[src/rtl/softmax_pkg.sv]
// Shared widths and types for the softmax datapath.
package softmax_pkg;

   localparam int SM_DATA_W   = 16;
   localparam int SM_PACK_NUM = 8;

   typedef logic [SM_DATA_W-1:0]             sm_word_t;
   typedef logic [SM_DATA_W*SM_PACK_NUM-1:0] sm_pkt_t;

endpackage

[src/rtl/pkt_out_reg.sv]
// Output holding register for stream_packer: one packet plus word count,
// presented on valid/ready and held stable until accepted.
module pkt_out_reg
   import softmax_pkg::*;
#(
   parameter int OUT_W = SM_DATA_W * SM_PACK_NUM,
   parameter int CNT_W = $clog2(SM_PACK_NUM + 1)
) (
   input  logic             clk,
   input  logic             rst_n,
   input  logic             load,
   input  logic [OUT_W-1:0] load_data,
   input  logic [CNT_W-1:0] load_cnt,
   output logic             can_load,
   output logic [OUT_W-1:0] out_data,
   output logic             out_valid,
   input  logic             out_ready,
   output logic [CNT_W-1:0] out_cnt
);

   logic             valid_reg;
   logic [OUT_W-1:0] data_reg;
   logic [CNT_W-1:0] cnt_reg;

   // A new packet may enter when the register is empty or is being drained now.
   assign can_load = !valid_reg || out_ready;

   always_ff @(posedge clk or negedge rst_n) begin
      if (!rst_n) begin
         valid_reg <= 1'b0;
         data_reg  <= '0;
         cnt_reg   <= '0;
      end else if (load) begin
         valid_reg <= 1'b1;
         data_reg  <= load_data;
         cnt_reg   <= load_cnt;
      end else if (out_ready) begin
         valid_reg <= 1'b0;
      end
   end

   assign out_valid = valid_reg;
   assign out_data  = data_reg;
   assign out_cnt   = cnt_reg;

endmodule

[src/rtl/stream_packer.sv]
// Packs PACK_NUM words from a 1-cycle-latency FIFO into one packet, double-buffered.
// Optional partial-packet flush port enabled by STREAM_PACKER_FLUSH_EN.
module stream_packer
   import softmax_pkg::*;
#(
   parameter  int DATA_W   = SM_DATA_W,
   parameter  int PACK_NUM = SM_PACK_NUM,
   localparam int OUT_W    = DATA_W * PACK_NUM,
   localparam int CNT_W    = $clog2(PACK_NUM + 1)
) (
   input  logic              clk,
   input  logic              rst_n,
   input  logic [DATA_W-1:0] fifo_data,
   input  logic              fifo_empty,
   output logic              rd_en,
   output logic [OUT_W-1:0]  out_data,
   output logic              out_valid,
   input  logic              out_ready,
`ifdef STREAM_PACKER_FLUSH_EN
   input  logic              flush,
`endif
   output logic [CNT_W-1:0]  out_cnt,
   output logic              busy
);

   localparam logic [CNT_W-1:0] FULL_CNT = CNT_W'(PACK_NUM);

   logic              run_reg;
   logic              pend_reg;
   logic [CNT_W-1:0]  asm_cnt_reg;
   logic [CNT_W-1:0]  asm_cnt_next;
   logic [CNT_W-1:0]  fill;
   logic [CNT_W-1:0]  pkt_cnt;
   logic [DATA_W-1:0] asm_word_reg [PACK_NUM];
   logic [OUT_W-1:0]  pkt_data;
   logic              can_load;
   logic              move;

   // fill counts the word landing this cycle, so the last word of a packet
   // moves straight to the output register without an extra cycle.
   assign fill = asm_cnt_reg + CNT_W'(pend_reg);

`ifdef STREAM_PACKER_FLUSH_EN
   logic flush_pend_reg;
   logic flush_req;

   assign flush_req = flush || flush_pend_reg;
   assign move      = can_load && ((fill == FULL_CNT) || (flush_req && (fill != '0)));
   assign rd_en     = run_reg && !fifo_empty && !flush_req && ((fill < FULL_CNT) || move);
   assign pkt_cnt   = fill;

   // Remembers a flush until the output register has room for the partial packet.
   always_ff @(posedge clk or negedge rst_n) begin
      if (!rst_n) begin
         flush_pend_reg <= 1'b0;
      end else if (move) begin
         flush_pend_reg <= 1'b0;
      end else if (flush && (fill != '0)) begin
         flush_pend_reg <= 1'b1;
      end
   end
`else
   assign move    = can_load && (fill == FULL_CNT);
   assign rd_en   = run_reg && !fifo_empty && ((fill < FULL_CNT) || move);
   assign pkt_cnt = FULL_CNT;
`endif

   assign asm_cnt_next = move ? '0 : fill;

   // run_reg keeps rd_en low until the first edge after reset release.
   always_ff @(posedge clk or negedge rst_n) begin
      if (!rst_n) begin
         run_reg     <= 1'b0;
         pend_reg    <= 1'b0;
         asm_cnt_reg <= '0;
      end else begin
         run_reg     <= 1'b1;
         pend_reg    <= rd_en;
         asm_cnt_reg <= asm_cnt_next;
      end
   end

   // Slots are cleared on every move so a flushed packet is zero padded.
   for (genvar gi = 0; gi < PACK_NUM; gi++) begin : g_slot
      logic hit;
      assign hit = pend_reg && (asm_cnt_reg == CNT_W'(gi));

      always_ff @(posedge clk or negedge rst_n) begin
         if (!rst_n) begin
            asm_word_reg[gi] <= '0;
         end else if (move) begin
            asm_word_reg[gi] <= '0;
         end else if (hit) begin
            asm_word_reg[gi] <= fifo_data;
         end
      end

      assign pkt_data[gi*DATA_W +: DATA_W] = hit ? fifo_data : asm_word_reg[gi];
   end

   pkt_out_reg #(
      .OUT_W (OUT_W),
      .CNT_W (CNT_W)
   ) u_out (
      .clk       (clk),
      .rst_n     (rst_n),
      .load      (move),
      .load_data (pkt_data),
      .load_cnt  (pkt_cnt),
      .can_load  (can_load),
      .out_data  (out_data),
      .out_valid (out_valid),
      .out_ready (out_ready),
      .out_cnt   (out_cnt)
   );

   assign busy = (asm_cnt_reg != '0) || pend_reg || out_valid;

endmodule

[config.mk]
export PLATFORM = asap7
export DESIGN_NAME = stream_packer
export DESIGN_NICKNAME = d
export VERILOG_FILES = /design/src/rtl/softmax_pkg.sv /design/src/rtl/pkt_out_reg.sv /design/src/rtl/stream_packer.sv
export SDC_FILE = /design/constraint.sdc
export NUM_CORES = 1
export LEC_CHECK = 0
export ABC_AREA = 1
export BUFFER_PORTS_ARGS = -buffer_cell BUFx2_ASAP7_75t_R
export CORE_MARGIN = 1.2
export CORE_UTILIZATION = 40
export CORNER = BC
export CTS_CLUSTER_DIAMETER = 20
export DETAILED_ROUTE_END_ITERATION = 7
export PLACE_DENSITY = 0.7
export SYNTH_ARGS = -nofsm -noshare
export SYNTH_HDL_FRONTEND = slang
export SYNTH_SLANG_ARGS = --single-unit
[constraint.sdc]
# times in ps, capacitances in fF
create_clock -name clk -period 270 [get_ports clk]
set_input_delay 13.5 -clock clk [delete_from_list [all_inputs] [get_ports clk]]
set_output_delay 13.5 -clock clk [all_outputs]
set_load 3 [all_outputs]
==> results by group, run 1 <==
Status
  – Outcome: complete, no violations

STA
  – RSZ-0062 raised after global routing: no
  – Fmax: 3800 MHz
  – Min Tclk post-route: 263 ps
  – Max Slew Vio Count: 0
  – Clock Skew: 4.70 ps
  – Hold WS: 4.69 ps
  – Worst slew margin: 42.1%
  – Period Utilization, post-route: 97.4%
  – Final Hold Fails: 0
  – Final setup vio count: 0
  – Setup Total Neg Slack: 0 ps
  – Worst slew pin tran: 185 ps

Die
  – IO Count: 155
  – Core area: 570 sq um
  – Rows: 88
  – Chip width: 26.5 um
  – Initial Utilization: 40.7%
  – Die Y: 26.5 um
  – Die area: 701 sq um

CTS
  – CTS tree: built
  – Sink Count: 264
  – Clk buf depth: 3
  – CTS H-Tree Depth: 1
  – CTS root buffer: BUFx8
  – Inserted Clock Buffers: 16
  – Worst-path clk slew: 15 ps
  – Clock Latency Late Sink: 64 ps

Cells and area
  – Total inserted antenna cells: 0
  – Most frequent cells in the layout: INVx1, TIEHIx1, DFFASRHQNx1
  – Nets@finish: 2013
  – Share of cells above drive strength 1: 20.8%
  – Layout area overhead: 14.7%

Synth
  – Unique cell type count in the Yosys netlist: 22
  – Top cells by area, synth: DFFASRHQNx1, NAND3x1, OAI21x1
  – Compound-Gate Fraction of Synth Area: 13.1%
  – Post-synth top area cell: DFFASRHQNx1
  – Share of the synthesized area in the top cell type: 43.2%
  – Mapped Area: 232 sq um
  – Main combinational cell family by area after synthesis: simple AND/OR/NAND/NOR gates
  – Ys async rst share: 100%
  – Simple-gate share of the synthesized area: 33.5%
  – Seq/Total Area, Yosys: 43.2%
  – Yosys warnings: 1
  – Main flop type after synthesis: DFFASRHQNx1
  – Synthesized-area fraction occupied by adder cells: 0%
  – Cells after Synth: 1608
  – XOR/XNOR Fraction of Synth Area: 0.346%
  – Synthesis-stage register bit count: 264
  – Syn avg cell area: 0.144 sq um

GRT
  – Overflow after GRT: 0
  – Largest net degree at the start of global routing: 54
  – Vias in the first global route: 13451
  – First-pass GRT wire length: 7920 um
  – Tot GR Track Use: 8.84%

Worst setup path
  – Critical Path Fanout Max: 21
  – CP Class: register to register
  – Crit path required time: 329 ps
  – Data arrival time of the critical path: 322 ps
  – Critical Path End Type: register
  – Setup crit start kind: register

Pwr
  – P_leak: 127 nW
  – VDD IR max: 12.1 mV
  – PD cells: 33100 nW/um^2

Detailed routing
  – DRT M2 WL: 2000 um
  – DR pass1 iterations: 4
  – Routed vias/inst: 6.92
  – M4 Wirelength: 535 um
  – Drt total wl: 5200 um
  – DRT iter0 DRCs: 336
  – Final ANT Viol Nets: 0
  – M3 wire length: 2560 um
  – DRC: 0
  – Via Count: 15065
  – WL per Instance: 2.39 um

Run
  – Max cap viols: 0

Placed design
  – DPL Wire Length: 3470 um
  – IO buf count: 151
  – Placer congestion estimate: 0.573

Worst hold path
  – Worst Hold Class: input port to register
-- power by group --
| part | total, mW | leakage [nW] | switching, mW | internal (mW) |
|---|---|---|---|---|
| Combinational | 5.03 | 91.3 | 3.35 | 1.68 |
| Sequential | 2.61 | 29.8 | 0.207 | 2.40 |
| Clock | 1.16 | 6.18 | 0.556 | 0.608 |
-- cell usage after synthesis, types with 2 or more instances --
cell	instances
NAND2x2	2
NAND3x1	226
DFFASRHQNx1	264
OAI21x1	226
NOR3x1	34
BUFx2	107
AND2x2	130
NOR2x1	38
INVx1	266
BUFx5	2
NAND2x1	233
BUFx3	33
XOR2x2	5
INVx2	2
NOR2x2	2
AOI21x1	32
-- final timing paths --
path | startpoint | endpoint | slack, ps | cells after the start
max in group asynchronous | rst_n | asm_word_reg[119] | 185 | 5
setup reg to reg | pend_reg | u_out.out_data[39] | 7 | 11
setup / recovery | pend_reg | u_out.out_data[39] | 7 | 11
min in group asynchronous | rst_n | u_out.out_data[66] | 11 | 5
hold / removal | fifo_data[14] | asm_word_reg[78] | 5 | 4
hold reg to reg | u_out.out_cnt[3] | u_out.out_cnt[3] | 39 | 1
-- layout make-up --
| class | count | area [sq um] |
|---|---|---|
| inverter | 268 | 11.8 |
| fill | 2729 | 304 |
| timing repair buffer | 244 | 21.4 |
| multi-input combinational | 931 | 109 |
| tap | 176 | 5.13 |
| tie | 268 | 11.7 |
| sequential | 264 | 100 |
| clock buffer | 20 | 5.66 |
| clock inverter | 7 | 0.860 |
-- kinds of logic (layout without fill, tap and decap cells) --
group / count (synthesis) / after routing
AOI/OAI and AO/OA: 259 / 259
xor gates and xnor gates: 5 / 5
buffers and inverters: 411 / 539
DFF: 264 / 264
other: 2 / 268
and+or+nand+nor: 667 / 667
-- stage by stage --
stage / cells / util (%) / power, mW / setup WS (ps) / cell area [sq um]
finish: 2178 / 46.7 / 8.80 / 6.98 / 266
global route: 2178 / 46.7 / 9.11 / 0.468 / 266
CTS: 2171 / 46.5 / 8.81 / 2.49 / 265
detailed placement: 2125 / 45.0 / 7.61 / 21.4 / 257
global placement: 2125 / 45.0 / 7.57 / 26.4 / 257
floorplan: 1874 / - / 6.72 / 43.6 / 243
-- timing repair --
item / 4_1_cts / 5_1_grt
setup buffers: 7 / 6
pin swaps: 3 / 4
setup endpoints to repair: 2 / 4
gates cloned: 0 / 1
hold buffers: 12 / 0
gates resized for setup: 4 / 4
endpoints found under the hold margin: 57 / 0
-- layer usage --
layer / part of all wire (%) / global-route usage (%)
M5: 2.2 / 1.18
M2: 38 / 21.9
M6: 0 / 0
M4: 10 / 2.52
M3: 49 / 17.6
M7: 0 / 0
-- worst max-delay path, stage by stage (launching register included) --
cell         delay [ps]
DFFASRHQNx1          52
BUFx6f               20
BUFx3                15
BUFx6f               14
XOR2x2               25
NOR2x1                8
NAND2x1              15
NOR2x2               13
BUFx6f               20
BUFx6f               23
NAND3x1              21
NAND2x1               9
No activity file was read; power rests on OpenSTA's default activity.
==> inputs of run 2 (changes only) <==
--- a/config.mk
+++ b/config.mk
@@ -12,7 +12,7 @@
 export CORNER = BC
 export CTS_CLUSTER_DIAMETER = 20
 export DETAILED_ROUTE_END_ITERATION = 7
-export PLACE_DENSITY = 0.7
+export PLACE_DENSITY = 0.63
 export SYNTH_ARGS = -nofsm -noshare
 export SYNTH_HDL_FRONTEND = slang
 export SYNTH_SLANG_ARGS = --single-unit
==> results by group, run 2 (synthesis results as in run 1) <==
Cells and area
  – Most frequent cells in the layout: TIEHIx1, INVx1, DFFASRHQNx1 (was INVx1, TIEHIx1, DFFASRHQNx1)
  – Final Non-Filler Cells: 2188 (was 2178)
  – Share of cells above drive strength 1: 21.2% (was 20.8%)
  – Nets@finish: 2022 (was 2013)
  – Layout area overhead: 14.9% (was 14.7%)
  – Total inserted antenna cells: 0 (unchanged)
  – Most common cell after layout, fill and taps aside: TIEHIx1

Worst hold path
  – HP Start: fifo_data[15] (was fifo_data[14])
  – Hold Path Sink: asm_word_reg[111] (was asm_word_reg[78])
  – Hold depth: 4 (unchanged)
  – Worst Hold Class: input port to register (unchanged)

Worst setup path
  – R2r setup slk: -0.2 ps (was 7 ps)
  – Worst R2R Path Depth: 7 (was 11)
  – Cell repeated most along the worst path: NAND2x1 (was BUFx6f)
  – Crit path required time: 327 ps (was 329 ps)
  – Reg2reg end: u_out.out_data[73] (was u_out.out_data[39])
  – Setup crit start kind: register (unchanged)
  – Critical Path End Type: register (unchanged)
  – Critical-path top delay cell: DFFASRHQNx1 (unchanged)
  – CP Class: register to register (unchanged)
  – CP Cell Sequence: NOR2x1 > NAND2x1 > NAND2x2 > BUFx3 > BUFx6f > NAND3x1 > NAND2x1 (was BUFx6f > BUFx3 > BUFx6f > XOR2x2 > NOR2x1 > NAND2x1 > NOR2x2 > BUFx6f > BUFx6f > NAND3x1 > NAND2x1)
  – Slowest stage delay, CP: 59 ps (was 52 ps)
  – Data arrival time of the critical path: 327 ps (was 322 ps)
  – Reg-to-Reg Start: asm_cnt_reg[2] (was pend_reg)
  – Critical Path Fanout Max: 48 (was 21)

Placed design
  – DPL Wire Length: 3500 um (was 3470 um)
  – Placer congestion estimate: 0.571 (was 0.573)
  – Placed Cells: 2130 (was 2125)
  – IO buf count: 151 (unchanged)

CTS
  – CTS H-Tree Depth: 1 (unchanged)
  – Inserted Clock Buffers: 16 (unchanged)
  – Worst-path clk slew: 15 ps (about the same)
  – Clk buf depth: 3 (unchanged)
  – CTS root buffer: BUFx8 (unchanged)
  – CTS tree: built (unchanged)
  – Clock Latency Late Sink: 67 ps (was 64 ps)
  – Sink Count: 264 (unchanged)

GRT
  – Vias in the first global route: 13194 (was 13451)
  – Tot GR Track Use: 8.88% (was 8.84%)
  – Largest net degree at the start of global routing: 64 (was 54)
  – Overflow after GRT: 0 (unchanged)
  – First-pass GRT wire length: 7920 um (about the same)

STA
  – Worst slew pin tran: 184 ps (was 185 ps)
  – Final Hold Fails: 0 (unchanged)
  – Min Tclk post-route: 270 ps (was 263 ps)
  – Final setup vio count: 1 (was 0)
  – Worst slew margin: 42.6% (was 42.1%)
  – Hold WS: 3.22 ps (was 4.69 ps)
  – Post-route setup slack: -0.171 ps (was 6.98 ps)
  – Period Utilization, post-route: 100% (was 97.4%)
  – Max Slew Vio Count: 0 (unchanged)
  – Clock Skew: 5.33 ps (was 4.70 ps)
  – Fmax: 3700 MHz (was 3800 MHz)
  – RSZ-0062 raised after global routing: yes (was no)
  – Setup Total Neg Slack: -0.171 ps (was 0 ps)

Detailed routing
  – Drt total wl: 5200 um (about the same)
  – DRC: 0 (unchanged)
  – DR pass1 iterations: 6 (was 4)
  – DRT iter0 DRCs: 259 (was 336)
  – WL per Instance: 2.37 um (was 2.39 um)
  – Routed vias/inst: 6.89 (was 6.92)
  – Via Count: 15066 (was 15065)
  – Final ANT Viol Nets: 0 (unchanged)

Die
  – IO Count: 155 (unchanged)
  – Die area: 701 sq um (unchanged)
  – Chip width: 26.5 um (unchanged)
  – Core area: 570 sq um (unchanged)
  – Initial Utilization: 40.7% (unchanged)
  – Rows: 88 (unchanged)
  – Die Y: 26.5 um (unchanged)

Pwr
  – Power, Total: 8.79 mW (was 8.80 mW)
  – P_leak: 127 nW (about the same)
  – PD cells: 33000 nW/um^2 (was 33100 nW/um^2)
  – VDD IR max: 9.14 mV (was 12.1 mV)

Run
  – Max cap viols: 0 (unchanged)

Status
  – Failing checks: negative setup slack
  – Outcome: complete, but fails checks (was complete, no violations)
## run 2: cell types whose count changed in the layout (fill, tap and decap cells not counted), sizes merged
cell	previous run	this run
CKINVDC	1	2
INV	274	272
BUF	264	275
## run 2: cell type report
cell class | count | area [sq um]
Fill cell | 2904 | 303
Multi-Input combinational cell | 931 | 109
Sequential cell | 264 | 100
Timing Repair Buffer | 253 | 21.7
Inverter | 268 | 11.8
Tie cell | 268 | 11.7
Clock buffer | 22 | 5.85
Tap cell | 176 | 5.13
Clock inverter | 6 | 1.01
## run 2: worst max-delay path by stage
stage                               from                  to  slack (ps)  cells after the start
after global placement    asm_cnt_reg[1]  u_out.out_data[24]          10                      7
after floorplan           asm_cnt_reg[1]               rd_en          44                      8
final                     asm_cnt_reg[2]  u_out.out_data[73]        -0.2                      7
after global routing      asm_cnt_reg[0]               rd_en          -3                      7
after CTS                       pend_reg               rd_en          -9                      7
after detailed placement  asm_cnt_reg[1]  u_out.out_data[25]          11                      7
## run 2: timing repair
| item | in CTS | in global routing |
|---|---|---|
| setup buffers | 5 | 11 |
| hold buffers | 13 | 1 |
| resized for setup | 0 | 2 |
| endpoints found under the setup margin | 2 | 5 |
| hold endpoints to repair | 52 | 3 |
| pin swaps | 2 | 4 |
## run 2: metrics by stage
| stage | util [%] | setup WS (ps) | instance area (sq um) |
|---|---|---|---|
| 6_report | 46.7 | -0.171 | 266 |
| 5_1_grt | 46.7 | -3.03 | 266 |
| 4_1_cts | 46.5 | -9.16 | 265 |
| 3_5_place_dp | 45.1 | 11.2 | 257 |
| 3_3_place_gp | 45.1 | 10.2 | 257 |
| 2_1_floorplan | - | 43.6 | 243 |
## run 2: layer usage
layer	up-vias	routed length, um	GRT usage, %
M4	107	484	2.06
M1	5461	-	-
M5	0	74	1.01
M3	803	2460	17.1
M6	0	0	0
M7	-	0	0
M2	8695	2180	23.3
## run 2: critical path: cells and delay by family, from the launching register on
kind                   cells  cell delay [ps]
and+or+nand+nor            5              112
DFF                        1               59
buffers and inverters      2               42
## run 2: power breakdown
group	switching [mW]	leakage [nW]	internal (mW)
Clock	0.565	6.21	0.619
Combinational	3.32	91.0	1.68
Sequential	0.206	29.8	2.40
==> inputs of run 3 (changes only) <==
--- a/config.mk
+++ b/config.mk
@@ -12,7 +12,6 @@
 export CORNER = BC
 export CTS_CLUSTER_DIAMETER = 20
 export DETAILED_ROUTE_END_ITERATION = 7
-export PLACE_DENSITY = 0.63
 export SYNTH_ARGS = -nofsm -noshare
 export SYNTH_HDL_FRONTEND = slang
 export SYNTH_SLANG_ARGS = --single-unit
==> results by group, run 3 (synthesis results as in run 1) <==
Status
  – Outcome: complete, no violations (was complete, but fails checks)

Pwr
  – Sw Share: 46.8% (was 46.6%)
  – PD cells: 33000 nW/um^2 (about the same)
  – Clock network fraction of total power: 12.9% (was 13.5%)
  – Reg power frac: 29.1% (was 29.6%)
  – Design internal power: 4.76 mW (was 4.70 mW)
  – VDD IR max: 11.9 mV (was 9.14 mV)
  – Net switching power: 4.18 mW (was 4.09 mW)
  – Comb power frac: 57.9% (was 56.9%)
  – P_leak: 132 nW (was 127 nW)
  – Power, Total: 8.94 mW (was 8.79 mW)

Worst hold path
  – Worst Hold Class: input port to register (unchanged)
  – Hold Path Sink: asm_word_reg[78] (was asm_word_reg[111])
  – HP Start: fifo_data[14] (was fifo_data[15])
  – Hold depth: 4 (unchanged)

Cells and area
  – Footprint of the multi-input gates: 112 sq um (was 109 sq um)
  – Total inserted antenna cells: 0 (unchanged)
  – Most frequent cells in the layout: INVx1, TIEHIx1, DFFASRHQNx1 (was TIEHIx1, INVx1, DFFASRHQNx1)
  – Fill count: 2812 (was 2904)
  – FF/Latch Area: 100 sq um (unchanged)
  – Nets@finish: 2022 (unchanged)
  – Layout area overhead: 16.9% (was 14.9%)
  – Share of cells above drive strength 1: 22.4% (was 21.2%)

Detailed routing
  – Routed vias/inst: 6.83 (was 6.89)
  – Drt total wl: 5200 um (about the same)
  – DRT iter0 DRCs: 307 (was 259)
  – WL per Instance: 2.38 um (was 2.37 um)
  – DR pass1 iterations: 6 (unchanged)
  – DRC: 0 (unchanged)
  – Final ANT Viol Nets: 0 (unchanged)
  – Via Count: 14942 (was 15066)

Run
  – Max cap viols: 0 (unchanged)

Worst setup path
  – Data arrival time of the critical path: 317 ps (was 327 ps)
  – CP Class: register to register (unchanged)
  – Setup crit start kind: register (unchanged)
  – Stages on worst setup path: 10 (was 7)
  – Critical-path top delay cell: DFFASRHQNx1 (unchanged)
  – Critical Path End Type: register (unchanged)
  – Reg2reg end: u_out.out_data[65] (was u_out.out_data[73])
  – Worst R2R Path Depth: 10 (was 7)
  – Critical Path Fanout Max: 25 (was 48)
  – Delay-heaviest family, CP: buffers and inverters (was simple AND/OR/NAND/NOR gates)
  – Reg-to-Reg Start: pend_reg (was asm_cnt_reg[2])
  – CP Cell Sequence: BUFx3 > BUFx3 > XOR2x2 > NOR2x1 > NAND2x1 > NOR2x2 > BUFx10 > BUFx6f > NAND3x1 > NAND2x1 (was NOR2x1 > NAND2x1 > NAND2x2 > BUFx3 > BUFx6f > NAND3x1 > NAND2x1)
  – R2r setup slk: 10 ps (was -0.2 ps)
  – Slowest stage delay, CP: 43 ps (was 59 ps)
  – Buf+Inv Stages, Crit Path: 4 (was 2)
  – Crit path required time: 327 ps (about the same)

STA
  – Clock Skew: 6.79 ps (was 5.33 ps)
  – RSZ-0062 raised after global routing: no (was yes)
  – Final Hold Fails: 0 (unchanged)
  – Min Tclk post-route: 260 ps (was 270 ps)
  – Worst slew margin: 25.9% (was 42.6%)
  – Period Utilization, post-route: 96.3% (was 100%)
  – Max Slew Vio Count: 0 (unchanged)
  – Post-route setup slack: 9.97 ps (was -0.171 ps)
  – Final setup vio count: 0 (was 1)
  – Fmax: 3850 MHz (was 3700 MHz)
  – Worst slew pin tran: 237 ps (was 184 ps)
  – Setup Total Neg Slack: 0 ps (was -0.171 ps)

Die
  – Initial Utilization: 40.7% (unchanged)
  – Die area: 701 sq um (unchanged)
  – Rows: 88 (unchanged)
  – Chip width: 26.5 um (unchanged)
  – IO Count: 155 (unchanged)
  – Die Y: 26.5 um (unchanged)
  – Core area: 570 sq um (unchanged)

CTS
  – Worst-path clk slew: 14 ps (was 15 ps)
  – CTS root buffer: BUFx8 (unchanged)
  – CTS tree: built (unchanged)
  – Clk buf depth: 3 (unchanged)
  – Clock Latency Late Sink: 66 ps (was 67 ps)
  – CTS H-Tree Depth: 1 (unchanged)
  – Inserted Clock Buffers: 16 (unchanged)
  – Sink Count: 264 (unchanged)

Placed design
  – Placer congestion estimate: 0.545 (was 0.571)
  – Place WS: 5.38 ps (was 11.2 ps)
  – IO buf count: 151 (unchanged)
  – DPL Wire Length: 3440 um (was 3500 um)

GRT
  – Largest net degree at the start of global routing: 73 (was 64)
  – Vias in the first global route: 13219 (was 13194)
  – Tot GR Track Use: 8.77% (was 8.88%)
  – First-pass GRT wire length: 7820 um (was 7920 um)
  – Overflow after GRT: 0 (unchanged)
run 3: per-layer routing:
layer | global-route usage (%) | wire length (um) | up-vias
M2 | 22.3 | 2130 | 8690
M5 | 1.24 | 101 | 0
M3 | 17.7 | 2570 | 702
M4 | 1.55 | 396 | 109
M7 | 0 | 0 | -
M1 | - | - | 5441
M6 | 0 | 0 | 0
run 3: power groups by stage:
stage / Clock, mW / Sequential (mW) / Combinational, mW
after floorplan: 0 / 2.61 / 4.11
after global placement: 0 / 2.64 / 4.99
after detailed placement: 0 / 2.65 / 5.01
after CTS: 1.17 / 2.61 / 5.05
after global routing: 1.21 / 2.63 / 5.42
final: 1.16 / 2.60 / 5.18
run 3: final cells by class:
class / instances / share of cell area [%]
Tap cell: 176 / 1.89
Clock buffer: 22 / 2.12
Inverter: 268 / 4.36
Multi-Input combinational cell: 931 / 41.4
Clock inverter: 6 / 0.269
Timing Repair Buffer: 253 / 8.72
Sequential cell: 264 / 36.9
Tie cell: 268 / 4.33
run 3: worst max-delay path by stage:
stage	startpoint	end	slack, ps
3_3_place_gp	pend_reg	u_out.out_data[74]	16
2_1_floorplan	asm_cnt_reg[1]	rd_en	44
6_report	pend_reg	u_out.out_data[65]	10
3_5_place_dp	pend_reg	u_out.out_data[101]	5
4_1_cts	asm_cnt_reg[0]	busy	2
5_1_grt	asm_cnt_reg[0]	rd_en	2
run 3: tightest hold or removal path: stages:
cell     delay, ps
BUFx2           26
NAND3x1         19
NAND2x1          9
AND2x2          14
run 3: stage by stage:
step / hold WS (ps) / std cells / util [%] / cell area, sq um
3_5_place_dp: 30.7 / 2127 / 45.3 / 258
5_1_grt: 0.635 / 2188 / 47.6 / 271
4_1_cts: 0.803 / 2172 / 46.7 / 266
6_report: 3.93 / 2188 / 47.6 / 271
3_3_place_gp: 31.0 / 2127 / 45.3 / 258
2_1_floorplan: -3.40 / 1874 / - / 243
run 3: what timing repair did:
| item | CTS | global route |
|---|---|---|
| hold buffers | 14 | 0 |
| setup buffers | 3 | 16 |
| pin swaps | 2 | 11 |
| resized for setup | 0 | 27 |
| endpoints found under the hold margin | 65 | 0 |
| endpoints found under the setup margin | 1 | 98 |
| gates cloned | 0 | 2 |
